File: src/rtl/alu_seq.sv
`default_nettype none
// ============================================================================
// Module   : alu_seq
// Purpose  : Multi-cycle ALU with BCD adjust, serial right shifter, accumulator
// Revision : 1.0 - initial release
// ============================================================================
module alu_seq #(
  parameter int WIDTH = 8,
  parameter int SHW   = 3
) (
  input  logic             PHI2,
  input  logic             RES,
  input  logic             START,
  input  logic [2:0]       OP,
  input  logic [WIDTH-1:0] AI,
  input  logic [WIDTH-1:0] BI,
  input  logic             CI,
  input  logic             DEC,
  input  logic [SHW-1:0]   SHCNT,
  input  logic             ACLD,
  output logic             BUSY,
  output logic             DONE,
  output logic [WIDTH-1:0] RESULT,
  output logic [WIDTH-1:0] AC,
  output logic             ACR,
  output logic             AVR,
  output logic             ZR
);

  localparam int NNIB = WIDTH / 4;

  localparam logic [2:0] OP_AND  = 3'b000;
  localparam logic [2:0] OP_EOR  = 3'b001;
  localparam logic [2:0] OP_OR   = 3'b010;
  localparam logic [2:0] OP_SRS  = 3'b011;
  localparam logic [2:0] OP_SUM  = 3'b100;
  localparam logic [2:0] OP_DSUB = 3'b101;
  localparam logic [2:0] OP_SHRN = 3'b110;

  typedef enum logic [1:0] {
    S_IDLE = 2'd0,
    S_EXEC = 2'd1,
    S_ADJ  = 2'd2,
    S_SHF  = 2'd3
  } state_t;

  state_t           state_q, state_d;
  logic [2:0]       op_q, op_d;
  logic [WIDTH-1:0] a_q, a_d, b_q, b_d;
  logic             ci_q, ci_d, dec_q, dec_d, acld_q, acld_d;
  logic [SHW-1:0]   cnt_q, cnt_d;
  // sum_q holds the binary sum during ADJ and the shift register during SHF
  logic [WIDTH-1:0] sum_q, sum_d;
  logic [NNIB-1:0]  hc_q, hc_d;
  logic             cy_q, cy_d, ov_q, ov_d;
  logic [WIDTH-1:0] result_q, result_d, ac_q, ac_d;
  logic             acr_q, acr_d, avr_q, avr_d, zr_q, zr_d, done_q, done_d;

  logic [WIDTH-1:0] b_eff, bin_sum, adj, res_c, shv;
  logic [NNIB-1:0]  bin_hc;
  logic             bin_cy, bin_ov, nc, dc, dca, cmpl, acr_c, avr_c;
  logic [4:0]       nsum, v;

  always_comb begin
    state_d  = state_q;
    op_d     = op_q;
    a_d      = a_q;
    b_d      = b_q;
    ci_d     = ci_q;
    dec_d    = dec_q;
    acld_d   = acld_q;
    cnt_d    = cnt_q;
    sum_d    = sum_q;
    hc_d     = hc_q;
    cy_d     = cy_q;
    ov_d     = ov_q;
    result_d = result_q;
    ac_d     = ac_q;
    acr_d    = acr_q;
    avr_d    = avr_q;
    zr_d     = zr_q;
    done_d   = 1'b0;
    cmpl     = 1'b0;
    res_c    = '0;
    acr_c    = 1'b0;
    avr_c    = 1'b0;
    adj      = '0;
    dc       = 1'b0;
    dca      = 1'b0;
    v        = '0;
    nc       = ci_q;
    nsum     = '0;
    bin_hc   = '0;
    shv      = {ci_q, sum_q[WIDTH-1:1]};

    b_eff = (op_q == OP_DSUB) ? ~b_q : b_q;
    {bin_cy, bin_sum} = {1'b0, a_q} + {1'b0, b_eff} + {{WIDTH{1'b0}}, ci_q};
    bin_ov = (a_q[WIDTH-1] == b_eff[WIDTH-1]) && (bin_sum[WIDTH-1] != a_q[WIDTH-1]);
    for (int k = 0; k < NNIB; k++) begin
      nsum      = {1'b0, a_q[4*k +: 4]} + {1'b0, b_eff[4*k +: 4]} + {4'b0000, nc};
      nc        = nsum[4];
      bin_hc[k] = nsum[4];
    end

    // Only the carry created by a +6 correction propagates; binary carries
    // are already folded into the stored sum.
    for (int k = 0; k < NNIB; k++) begin
      if (op_q == OP_SUM) begin
        v = {1'b0, sum_q[4*k +: 4]} + {4'b0000, dc};
        if (hc_q[k] || (v > 5'd9)) v = v + 5'd6;
        adj[4*k +: 4] = v[3:0];
        dc  = v[4];
        dca = hc_q[k] | v[4];
      end else begin
        adj[4*k +: 4] = hc_q[k] ? sum_q[4*k +: 4] : (sum_q[4*k +: 4] - 4'd6);
      end
    end

    case (state_q)
      S_IDLE: begin
        if (START) begin
          op_d    = OP;
          a_d     = AI;
          b_d     = BI;
          ci_d    = CI;
          dec_d   = DEC;
          cnt_d   = SHCNT;
          acld_d  = ACLD;
          state_d = S_EXEC;
        end
      end
      S_EXEC: begin
        case (op_q)
          OP_AND: begin cmpl = 1'b1; res_c = a_q & b_q; end
          OP_EOR: begin cmpl = 1'b1; res_c = a_q ^ b_q; end
          OP_OR:  begin cmpl = 1'b1; res_c = a_q | b_q; end
          OP_SRS: begin
            cmpl  = 1'b1;
            res_c = {ci_q, a_q[WIDTH-1:1]};
            acr_c = a_q[0];
          end
          OP_SUM, OP_DSUB: begin
            if (dec_q) begin
              sum_d   = bin_sum;
              hc_d    = bin_hc;
              cy_d    = bin_cy;
              ov_d    = bin_ov;
              state_d = S_ADJ;
            end else begin
              cmpl  = 1'b1;
              res_c = bin_sum;
              acr_c = bin_cy;
              avr_c = bin_ov;
            end
          end
          OP_SHRN: begin
            if (cnt_q == '0) begin
              cmpl  = 1'b1;
              res_c = a_q;
            end else begin
              sum_d   = a_q;
              state_d = S_SHF;
            end
          end
          default: cmpl = 1'b1;
        endcase
      end
      S_ADJ: begin
        cmpl  = 1'b1;
        res_c = adj;
        acr_c = (op_q == OP_SUM) ? dca : cy_q;
        avr_c = ov_q;
      end
      S_SHF: begin
        sum_d = shv;
        cnt_d = cnt_q - SHW'(1);
        if (cnt_q == SHW'(1)) begin
          cmpl  = 1'b1;
          res_c = shv;
          acr_c = sum_q[0];
        end
      end
      default: state_d = S_IDLE;
    endcase

    if (cmpl) begin
      result_d = res_c;
      acr_d    = acr_c;
      avr_d    = avr_c;
      zr_d     = (res_c == '0);
      done_d   = 1'b1;
      state_d  = S_IDLE;
      if (acld_q) ac_d = res_c;
    end
  end

  always_ff @(posedge PHI2) begin
    if (RES) begin
      state_q  <= S_IDLE;
      op_q     <= '0;
      a_q      <= '0;
      b_q      <= '0;
      ci_q     <= 1'b0;
      dec_q    <= 1'b0;
      acld_q   <= 1'b0;
      cnt_q    <= '0;
      sum_q    <= '0;
      hc_q     <= '0;
      cy_q     <= 1'b0;
      ov_q     <= 1'b0;
      result_q <= '0;
      ac_q     <= '0;
      acr_q    <= 1'b0;
      avr_q    <= 1'b0;
      zr_q     <= 1'b0;
      done_q   <= 1'b0;
    end else begin
      state_q  <= state_d;
      op_q     <= op_d;
      a_q      <= a_d;
      b_q      <= b_d;
      ci_q     <= ci_d;
      dec_q    <= dec_d;
      acld_q   <= acld_d;
      cnt_q    <= cnt_d;
      sum_q    <= sum_d;
      hc_q     <= hc_d;
      cy_q     <= cy_d;
      ov_q     <= ov_d;
      result_q <= result_d;
      ac_q     <= ac_d;
      acr_q    <= acr_d;
      avr_q    <= avr_d;
      zr_q     <= zr_d;
      done_q   <= done_d;
    end
  end

  assign BUSY   = (state_q != S_IDLE);
  assign DONE   = done_q;
  assign RESULT = result_q;
  assign AC     = ac_q;
  assign ACR    = acr_q;
  assign AVR    = avr_q;
  assign ZR     = zr_q;

endmodule
`default_nettype wire

File: config.mk
export PLATFORM = ihp-sg13g2
export DESIGN_NAME = alu_seq
export DESIGN_NICKNAME = d
export VERILOG_FILES = /design/src/rtl/alu_seq.sv
export SDC_FILE = /design/constraint.sdc
export NUM_CORES = 1
export LEC_CHECK = 0
export BUFFER_PORTS_ARGS = -buffer_cell sg13g2_buf_4
export CAP_MARGIN = 5
export CORE_MARGIN = 30
export CORE_UTILIZATION = 45
export DETAILED_ROUTE_END_ITERATION = 7
export PLACE_DENSITY_LB_ADDON = 0.05
export SLEW_MARGIN = 10
export SYNTH_ARGS = -nofsm -noshare
export SYNTH_HDL_FRONTEND = slang
export SYNTH_SLANG_ARGS = --single-unit
File: constraint.sdc
create_clock -name PHI2 -period 2.3 [get_ports PHI2]
set_clock_uncertainty 0.1 [all_clocks]
set_input_delay 0.575 -clock PHI2 [delete_from_list [all_inputs] [get_ports PHI2]]
set_output_delay 0.575 -clock PHI2 [all_outputs]
set_load 0.05 [all_outputs]
==> metrics.md, run 1 <==
| Metric | Value |
|---|---|
| Initial antenna violation count | `0` |
| Top cell by count, worst path | `o21ai_1` |
| Hold worst-path end | `a_q[1]` |
| Power density over the cells | `269.6 nW/um^2` |
| Tapcells | `0` |
| Minimum clock period | `2145 ps` |
| Number of global-route vias before repair | `4,613` |
| Slowest cell on the critical path | `nand4_1` |
| Hpwl dp | `15,750 um` |
| Fin area | `9919 um^2` |
| Crit-path max FO | `8` |
| Die area | `38,650 um^2` |
| Root Driver | `buf_4` |
| Total CTS buffers | `17` |
| Sw Share | `21.81%` |
| Hold WC Path Type | `reg -> reg` |
| VDD IR max | `6.301 mV` |
| Final ANT Viol Nets | `0` |
| Crit share post-route | `93.27%` |
| # clock sinks | `58` |
| Routed len/inst | `25.30 um` |
| Slew Limit Headroom | `79.93%` |
| Min-delay src | `a_q[1]` |
| Clock latency on the worst-skew pair | `330 ps` |
| Violated checks | `fanout limit` |
| Max-fanout violation count | `1` |
| Worst-margin pin slew | `503.2 ps` |
| Initial core utilization | `45.27%` |
| Core ar. | `18,550 um^2` |
| P_sw | `0.5833 mW` |
| Syn Std Cell Area | `8397 um^2` |
| Port buffer count | `48` |
| Pleak | `583.9 nW` |
| Filler cell count | `1,095` |
| Top FF cell, synth | `dfrbpq_1` |
| Clock buffer depth | `2` |
| Reg-to-reg endpoint | `ZR` |
| #FFs+latches synth | `58` |
| # setup viols final | `0` |
| Hold path depth | `2` |
| Fmax | `0.4662 GHz` |
| Final nets | `801` |
| Worst reg-to-reg setup slack | `150 ps` |
| Average cell area after synthesis | `12.96 um^2` |
| Status | `finished with violations` |
| Ranking of synthesized cells by area | `dfrbpq_1, nand2_1, nor2_1` |
| DRT Pass-1 Iters | `4` |
| Yosys top cell by area | `dfrbpq_1` |
| ANT cells | `0` |
| Cell-internal power | `2.091 mW` |
| Total Routing Usage GR | `6.818%` |
| DRC Markers | `0` |
| R2R depth | `10` |
| GRT overflow | `0` |
| Register area share after synthesis | `33.84%` |
| # IOs | `49` |
| GPL Wtd Cong | `0.5038` |
| FP Rows | `36` |
| Worst EP required | `2410 ps` |
| Final count of pins violating max slew | `0` |
| Cts hold-fix bufs | `0` |
| Worst path cell trace | `nand2b_1 -> nor2_1 -> buf_1 -> a22oi_1 -> o21ai_1 -> o21ai_1 -> o21ai_1 -> nand4_1 -> or4_1 -> o21ai_1` |
| Post-Route Utilization | `53.47%` |
| Hold WS | `199.6 ps` |
| CP Launch Type | `flip-flop` |
| Max-Cap Viols | `0` |
| Share of post-route cells with drive strength above 1 | `10.17%` |
| Hold Violations, Final | `0` |
| First-pass GRT wire length | `30,740 um` |
| Buf/Inv on CP | `1` |
| Cells after Synth | `648` |
| Vias per inst | `6.130` |
| Cell Count, Final, Fillers Out | `777` |
| R2r startpoint | `op_q[1]` |
| Iter 0 DRT Violations | `262` |
| Chip width | `196.6 um` |
| Power share of the sequential group | `54.0%` |
| CP top delay family | `simple AND/OR/NAND/NOR gates` |
| Area growth from synthesis to layout | `18.13%` |
| Post-synth cell types | `33` |
| Clk slew on worst S/H paths | `40 ps` |
| Combinational power share | `13.4%` |
| Clock network power share | `32.6%` |
| TritonCTS clock tree | `done` |
| DP Area | `9471 um^2` |
| Pin count of the biggest net entering global routing | `17` |
| Setup CP Type | `reg -> reg` |
| Post-Place Cells | `753` |
| DRT Wirelength | `19,660 um` |
| Synth top area share | `33.84%` |
| Crit end category | `flip-flop` |
| H-tree depth | `4` |
| Syn. warnings | `1` |
| Routed vias | `4,763` |
| Die Ht | `196.6 um` |
| Slowest Stage Delay on Critical Path | `290 ps` |
| Crit path arrival time | `2250 ps` |
## layer usage
layer,global-route usage [%],routed length [um]
Metal2,16.74,10100
Metal3,10.96,8657
Metal4,0.2045,871
Metal5,0,28
## Yosys cell counts (8+ instances only)
library cell and n:
a21o_1 13, a21oi_1 58, a221oi_1 17, a22oi_1 29, and2_1 15, buf_1 54
dfrbpq_1 58, inv_1 21, mux2_1 12, nand2_1 89, nand2b_1 11, nand3_1 18
nor2_1 73, nor2b_1 14, nor3_1 21, nor4_1 9, o21ai_1 56, or2_1 8
xnor2_1 27, xor2_1 10
## per-stage QoR
step           worst slack, ps  power, mW  TNS [ps]
4_1_cts                  83.37      2.698         0
2_1_floorplan            414.8      1.701         0
3_3_place_gp             206.9      1.808         0
3_5_place_dp             108.3      1.813         0
5_1_grt                 -4.509      2.781    -4.509
6_report                 154.9      2.674         0
## cell type report
class / instances / area (um^2) / area share (%)
clock buffers: 17 / 391.9 / 3.951
flip-flops and latches: 58 / 2845 / 28.68
inverters: 21 / 114.3 / 1.152
tie cells: 58 / 420.9 / 4.244
clock inverters: 6 / 32.66 / 0.3292
repair buffers: 113 / 1187 / 11.96
multi-input cells: 504 / 4928 / 49.68
## what timing repair did
action,in CTS,in global routing
gates resized for setup,0,7
setup buffers,0,1
endpoints found under the setup margin,0,1
## worst max path at each step
stage	start	end	slack [ps]	cells after the start
final	op_q[1]	ZR	150	10
after global routing	op_q[1]	ZR	-5	11
after CTS	op_q[1]	ZR	80	11
after detailed placement	op_q[1]	ZR	110	11
after global placement	op_q[0]	ZR	210	12
after floorplan	op_q[2]	ZR	410	12
## power groups by stage
stage | clock (mW) | combinational, mW | sequential (mW)
floorplan | 0 | 0.250 | 1.45
global placement | 0 | 0.351 | 1.46
detailed placement | 0 | 0.354 | 1.46
CTS | 0.898 | 0.356 | 1.44
global route | 0.937 | 0.395 | 1.45
finish | 0.872 | 0.357 | 1.44
## cell families (layout without fill, tap and decap cells)
group	after synthesis	count (layout)	share of synthesized area (%)
buf+inv	85	157	7.477
compound gates	173	173	20.97
mux	13	13	3.047
flops	58	58	33.84
other cells	1	58	0.08644
xor+xnor	37	37	6.397
simple gates	281	281	28.18
## worst register-to-register path, stage delays in order, from the launching register on
cell	delay [ps]
dfrbpq_1	240
nand2b_1	150
nor2_1	250
buf_1	230
a22oi_1	100
o21ai_1	60
o21ai_1	60
o21ai_1	190
nand4_1	290
or4_1	260
o21ai_1	90
## flip-flops by register name, summed over array words and instances (netlist names), 2 cells and up
| register | cells |
|---|---|
| AC | 8 |
| RESULT | 8 |
| a_q | 8 |
| b_q | 8 |
| sum_q | 8 |
| cnt_q | 3 |
| op_q | 3 |
| hc_q | 2 |
| state_q | 2 |
## cell usage in the layout, fill, tap and decap left out, drive strengths merged
cell type and n:
a21oi 58, mux4 1, nand2b 11, and3 2
nor4 10, nand3b 4, and4 2, nand2 89
and2 15, a22oi 29, inv 27, buf 130
a221oi 17, xor2 10, tiehi 58, nand4 6
nor2 73, nand3 18, nor2b 14, a21o 13
nor3 23, o21ai 56, or3 5, mux2 12
or2 8, or4 1, dfrbpq 58, xnor2 27
No activity file was read; power rests on OpenSTA's default activity.
==> run 2, diff against run 1 <==
--- a/config.mk
+++ b/config.mk
@@ -7,8 +7,8 @@
 export LEC_CHECK = 0
 export BUFFER_PORTS_ARGS = -buffer_cell sg13g2_buf_4
 export CAP_MARGIN = 5
-export CORE_MARGIN = 30
-export CORE_UTILIZATION = 45
+export CORE_MARGIN = 20
+export CORE_UTILIZATION = 50
 export DETAILED_ROUTE_END_ITERATION = 7
 export PLACE_DENSITY_LB_ADDON = 0.05
 export SLEW_MARGIN = 10
==> run 2 against run 1 <==
Effect of this change:
- the run still ends with fanout limit unresolved
- count of clock-buffer cells in the layout unchanged
- sequential share of layout area decreased by 0.23 points
- critical endpoint unchanged
- global-route usage rose by 2.2 points
- largest power group unchanged
- register-to-register slack barely moved
- cell count up 1.4%
==> metrics.md, run 2 (synthesis gave the netlist of run 1 again) <==
| Metric | Value |
|---|---|
| Status | `finished with violations` |
| Violated checks | `fanout limit` |
| # setup viols final | `0 (unchanged)` |
| Number of global-route vias before repair | `4,660 (+1.0%)` |
| Power share of the sequential group | `53.9% (about the same)` |
| Final TNS setup | `0 ps (unchanged)` |
| Hpwl dp | `14,700 um (-6.6%)` |
| ANT cells | `0 (unchanged)` |
| Most common cell after layout, fill and taps aside | `nand2_1` |
| Filler cell count | `900 (-18%)` |
| Crit share post-route | `93.07% (-0.20 points)` |
| Hold WC Path Type | `reg -> reg` |
| Chip width | `169.6 um (-14%)` |
| Core ar. | `16,110 um^2 (-13%)` |
| Total CTS buffers | `17 (unchanged)` |
| Crit end category | `flip-flop` |
| Worst reg-to-reg setup slack | `160 ps (about the same)` |
| Power density over the cells | `267.8 nW/um^2 (-0.68%)` |
| Clock network power share | `32.5% (about the same)` |
| VDD IR max | `4.472 mV (-29%)` |
| Clock latency on the worst-skew pair | `330 ps (about the same)` |
| GPL Wtd Cong | `0.4923 (-2.3%)` |
| DRC Markers | `0 (unchanged)` |
| Share of post-route cells with drive strength above 1 | `9.772% (-0.40 points)` |
| Final count of pins violating max slew | `0 (unchanged)` |
| Die area | `28,760 um^2 (-26%)` |
| Cell-internal power | `2.092 mW (about the same)` |
| Hold WS | `199.8 ps (+0.2110 ps)` |
| # IOs | `49 (unchanged)` |
| Total Routing Usage GR | `8.973% (+2.2 points)` |
| Fmax | `0.4672 GHz (+0.21%)` |
| Area growth from synthesis to layout | `19.01%` |
| Pleak | `425.1 nW (-27%)` |
| Crit path arrival time | `2240 ps (about the same)` |
| Highest-count cells in the layout ignoring fill and taps | `nand2_1, nor2_1, buf_1` |
| Setup CP Type | `reg -> reg` |
| Routed vias | `4,816 (+1.1%)` |
| Slowest Stage Delay on Critical Path | `250 ps (-40 ps)` |
| Initial antenna violation count | `0 (unchanged)` |
| Slowest cell on the critical path | `or3_2` |
| Initial core utilization | `52.13% (+6.9 points)` |
| Worst-margin pin slew | `481.4 ps (-21.74 ps)` |
| DRT Pass-1 Iters | `4 (unchanged)` |
| Vias per inst | `6.112 (-0.30%)` |
| # clock sinks | `58 (unchanged)` |
| First-pass GRT wire length | `29,710 um (-3.4%)` |
| Pin count of the biggest net entering global routing | `17 (unchanged)` |
| Reg area | `2843 um^2 (about the same)` |
| Slew Limit Headroom | `80.80% (+0.87 points)` |
| Combinational power share | `13.6% (+0.2 points)` |
| CP Launch Type | `flip-flop` |
| Tot Pwr | `2.676 mW (about the same)` |
| Routed len/inst | `23.70 um (-6.3%)` |
| Max-fanout violation count | `1 (unchanged)` |
| Clk slew on worst S/H paths | `30 ps (about the same)` |
| Minimum clock period | `2141 ps (-4.582 ps)` |
| Clock buffer depth | `2 (unchanged)` |
| Worst EP required | `2400 ps (about the same)` |
| FP Rows | `33 (-8.3%)` |
| Cts hold-fix bufs | `0 (unchanged)` |
| Final ANT Viol Nets | `0 (unchanged)` |
| GRT overflow | `0 (unchanged)` |
| Root Driver | `buf_4` |
| Tapcells | `0 (unchanged)` |
| Crit-path max FO | `8 (unchanged)` |
| DRT Wirelength | `18,680 um (-5.0%)` |
| Die Ht | `169.6 um (-14%)` |
| H-tree depth | `4 (unchanged)` |
| RSZ-0062 raised after global routing | `false` |
| Hold Violations, Final | `0 (unchanged)` |
| Iter 0 DRT Violations | `303 (+16%)` |
| Max-Cap Viols | `0 (unchanged)` |
| P_sw | `0.5837 mW (about the same)` |
| TritonCTS clock tree | `done` |
| Sw Share | `21.81% (about the same)` |
| Port buffer count | `48 (unchanged)` |
| Worst path cell trace | `nand3b_1 -> xnor2_1 -> o21ai_1 -> a22oi_1 -> or3_2 -> xnor2_1 -> a221oi_1 -> nand4_1 -> or4_1 -> o21ai_1` |
| Final nets | `812 (+1.4%)` |
| Multi-input gate area | `4926 um^2 (about the same)` |
==> run 2: changes by cell type in the layout (fill, tap and decap cells not counted) <==
cell	before	now
nor2_1	73	72
a21oi_2	1	0
a21oi_1	57	58
dfrbpq_1	56	57
buf_2	6	5
buf_1	58	70
nor2_2	0	1
dfrbpq_2	2	1
==> run 2: cell type report <==
class / count / area share, %
Clock buffer: 17 / 3.922
Clock inverter: 6 / 0.3268
Inverter: 21 / 1.144
Multi-Input combinational cell: 504 / 49.29
Sequential cell: 58 / 28.45
Tie cell: 58 / 4.212
Timing Repair Buffer: 124 / 12.65
==> run 2: through the flow <==
| stage | setup WS (ps) | utilization (%) | area (um^2) | std cells |
|---|---|---|---|---|
| 3_5_place_dp | 114.9 | 58.93 | 9491 | 756 |
| 6_report | 159.5 | 62.05 | 9994 | 788 |
| 4_1_cts | 90.35 | 61.56 | 9916 | 779 |
| 5_1_grt | 13.73 | 62.05 | 9994 | 788 |
| 3_3_place_gp | 193.0 | 58.93 | 9491 | 756 |
| 2_1_floorplan | 414.8 | - | 8811 | 705 |
==> run 2: critical path: cells and delay by family, from the launching register on <==
kind / cells / cell delay, ps
AND/OR/NAND/NOR: 4 / 810
AO/OA/AOI/OAI: 4 / 550
XOR/XNOR: 2 / 330
flip-flops: 1 / 230
==> run 2: final timing paths <==
kind         startpoint   endpoint  depth (start not counted)
min           RESULT[5]  RESULT[5]                          2
min reg2reg   RESULT[5]  RESULT[5]                          2
max             op_q[1]         ZR                         10
max reg2reg     op_q[1]         ZR                         10
==> run 2: what timing repair did <==
action / in CTS / in global routing
setup buffers: 0 / 9
endpoints found under the setup margin: 0 / 2
resized for setup: 0 / 5
==> run 2: power by group through the flow <==
stage,Sequential [mW],Combinational [mW],Clock (mW)
floorplan,1.45,0.250,0
global placement,1.45,0.350,0
detailed placement,1.46,0.355,0
CTS,1.44,0.356,0.891
global route,1.45,0.400,0.936
finish,1.44,0.364,0.871
==> run 2: routing by layer <==
layer   GRT usage [%]  vias up  wire (um)
Metal1              -     2496          -
Metal2          22.84     2141       9723
Metal3          14.06      177       8189
Metal4        0.03199        2        748
Metal5              0        -         17
==> run 3, diff against run 2 <==
--- a/config.mk
+++ b/config.mk
@@ -8,7 +8,7 @@
 export BUFFER_PORTS_ARGS = -buffer_cell sg13g2_buf_4
 export CAP_MARGIN = 5
 export CORE_MARGIN = 20
-export CORE_UTILIZATION = 50
+export CORE_UTILIZATION = 35
 export DETAILED_ROUTE_END_ITERATION = 7
 export PLACE_DENSITY_LB_ADDON = 0.05
 export SLEW_MARGIN = 10
==> constraint.sdc (replaced) <==
create_clock -name PHI2 -period 1.9 [get_ports PHI2]
set_clock_uncertainty 0.1 [all_clocks]
set_input_delay 0.475 -clock PHI2 [delete_from_list [all_inputs] [get_ports PHI2]]
set_output_delay 0.475 -clock PHI2 [all_outputs]
set_load 0.05 [all_outputs]
==> run 3 against run 2 <==
Effect of this change:
- routed wire length rose by 14%
- setup slack got worse by 210 ps
- critical endpoint is now ACR
- via count is 5.2% higher
- the flow finishes with violations (fanout limit, setup timing)
- count of clock-buffer cells in the layout did not move
==> metrics.md, run 3 (synthesis gave the netlist of run 1 again) <==
| Metric | Value |
|---|---|
| Power density over the cells | `361.3 nW/um^2 (+35%)` |
| Crit end category | `flip-flop` |
| # IOs | `49 (unchanged)` |
| Initial core utilization | `35.93% (-16 points)` |
| Core ar. | `23,370 um^2 (+45%)` |
| DRC Markers | `0 (unchanged)` |
| Clock latency on the worst-skew pair | `300 ps (-30 ps)` |
| Hold Violations, Final | `0 (unchanged)` |
| Final ANT Viol Nets | `0 (unchanged)` |
| Die area | `37,980 um^2 (+32%)` |
| Iter 0 DRT Violations | `310 (+2.3%)` |
| Chip width | `194.9 um (+15%)` |
| # clock sinks | `58 (unchanged)` |
| Vias per inst | `5.904 (-3.4%)` |
| Wl on Metal2 | `10,910 um (+12%)` |
| TritonCTS clock tree | `done` |
| Wire length on Metal3 | `9611 um (+17%)` |
| DRT Wirelength | `21,260 um (+14%)` |
| Number of global-route vias before repair | `5,054 (+8.5%)` |
| Total Routing Usage GR | `7.575% (-1.4 points)` |
| Area growth from synthesis to layout | `32.20%` |
| Max layer used | `Metal5` |
| RSZ-0062 raised after global routing | `true` |
| Tapcells | `0 (unchanged)` |
| Root Driver | `buf_8` |
| Max-Cap Viols | `0 (unchanged)` |
| Crit share post-route | `102.8% (+9.7 points)` |
| # setup viols final | `6 (+6)` |
| Hold WC Path Type | `reg -> reg` |
| Crit path arrival time | `2030 ps (-210 ps)` |
| Slew Limit Headroom | `85.32% (+4.5 points)` |
| DP Area | `9905 um^2 (+4.4%)` |
| Fin area | `11,100 um^2 (+11%)` |
| Crit-path max FO | `7 (-1)` |
| GPL Wtd Cong | `0.5086 (+3.3%)` |
| Violated checks | `fanout limit, setup timing` |
| CP Launch Type | `flip-flop` |
| H-tree depth | `4 (unchanged)` |
| Cell Count, Final, Fillers Out | `858 (+8.9%)` |
| Pleak | `816.7 nW (+92%)` |
| First-pass GRT wire length | `33,060 um (+11%)` |
| Share of post-route cells with drive strength above 1 | `14.34% (+4.6 points)` |
| Fmax | `0.5122 GHz (+9.6%)` |
| Final count of pins violating max slew | `0 (unchanged)` |
| Status | `finished with violations` |
| Filler cell count | `1,476 (+64%)` |
| Worst-margin pin slew | `368.0 ps (-113.4 ps)` |
| Clk slew on worst S/H paths | `30 ps (about the same)` |
| Minimum clock period | `1952 ps (-188.2 ps)` |
| Highest-count cells in the layout ignoring fill and taps | `buf_1, nand2_1, nor2_1` |
| Pre-CTS WS | `-145.7 ps (-260.6 ps)` |
| VDD IR max | `16.37 mV (+270%)` |
| Final worst setup slack | `-52.34 ps (-211.8 ps)` |
| Setup CP Type | `reg -> reg` |
| Routed wl Metal4 | `705 um (-5.7%)` |
| Port buffer count | `48 (unchanged)` |
| Clock buffer depth | `2 (unchanged)` |
| FP Rows | `40 (+21%)` |
| Max-fanout violation count | `1 (unchanged)` |
| Worst EP required | `1980 ps (-420 ps)` |
| Hold WS | `202.3 ps (+2.493 ps)` |
| Pin count of the biggest net entering global routing | `17 (unchanged)` |
| Post-Place Cells | `811 (+7.3%)` |
| Total CTS buffers | `17 (unchanged)` |
| Routed len/inst | `24.78 um (+4.5%)` |
| GRT overflow | `0 (unchanged)` |
| Cts hold-fix bufs | `0 (unchanged)` |
| Hpwl dp | `16,940 um (+15%)` |
| DRT Pass-1 Iters | `5 (+1)` |
| Routed vias | `5,066 (+5.2%)` |
| Most common cell after layout, fill and taps aside | `buf_1` |
| ANT cells | `0 (unchanged)` |
| Die Ht | `194.9 um (+15%)` |
| Initial antenna violation count | `0 (unchanged)` |
| Final nets | `882 (+8.6%)` |
| Post-Route Utilization | `47.50% (-15 points)` |
-- run 3: changes by cell type in the layout (fill, tap and decap cells not counted), moves of 2 or more --
cell,previous run,this run
buf_1,70,118
buf_2,5,22
buf_16,0,16
buf_8,16,5
nor2_1,72,65
nor2_2,1,8
a21oi_1,58,52
a21oi_2,0,6
nor3_1,21,16
nor3_2,2,7
nor4_1,9,6
nor4_2,1,4
nand2_1,89,87
nand2_2,0,2
-- run 3: final timing paths --
path	startpoint	end	slack (ps)	cells past startpoint
setup / recovery	op_q[2]	ACR	-50	13
hold / removal	RESULT[5]	RESULT[5]	200	2
setup reg to reg	op_q[2]	ACR	-50	13
hold reg to reg	RESULT[5]	RESULT[5]	200	2
-- run 3: final cells by class --
type,instances,area (um^2),share of cell area (%)
flip-flops and latches,58,2843,25.61
inverters,21,114.3,1.030
repair buffers,194,1876,16.90
tie cells,58,420.9,3.792
multi-input cells,504,5064,45.62
clock inverters,6,32.66,0.2942
clock buffers,17,749.3,6.751
-- run 3: stage by stage --
stage	total power, mW	setup TNS [ps]
2_1_floorplan	2.060	0
3_5_place_dp	2.224	-829.7
6_report	4.010	-217.2
5_1_grt	4.158	-1632
3_3_place_gp	2.219	-279.9
4_1_cts	4.034	-9.971
-- run 3: power by group --
part	switching [mW]	total, mW	internal, mW
combinational	0.282	0.488	0.206
sequential	0.0340	1.75	1.71
clock	0.506	1.77	1.27
total	0.822	4.01	3.19
-- run 3: what timing repair did --
| item | 4_1_cts | 5_1_grt |
|---|---|---|
| pin swaps | 14 | 28 |
| setup endpoints to repair | 12 | 21 |
| resized for setup | 11 | 37 |
| setup buffers | 11 | 15 |
-- run 3: layer usage --
metal | GRT usage, % | vias up
Metal5 | 0 | -
Metal4 | 0 | 4
Metal3 | 12.52 | 143
Metal2 | 18.42 | 2281
Metal1 | - | 2638
-- run 3: worst max-delay path, stage by stage, from the launching register on --
cell and delay, ps:
dfrbpq_2 190, nand3b_1 150, buf_4 130, buf_1 80, a22oi_1 100, nor3_2 60, or3_2 230, buf_8 100
a22oi_1 130, buf_2 120, a21oi_1 70, a21o_1 150, a221oi_1 160, nor2_1 50
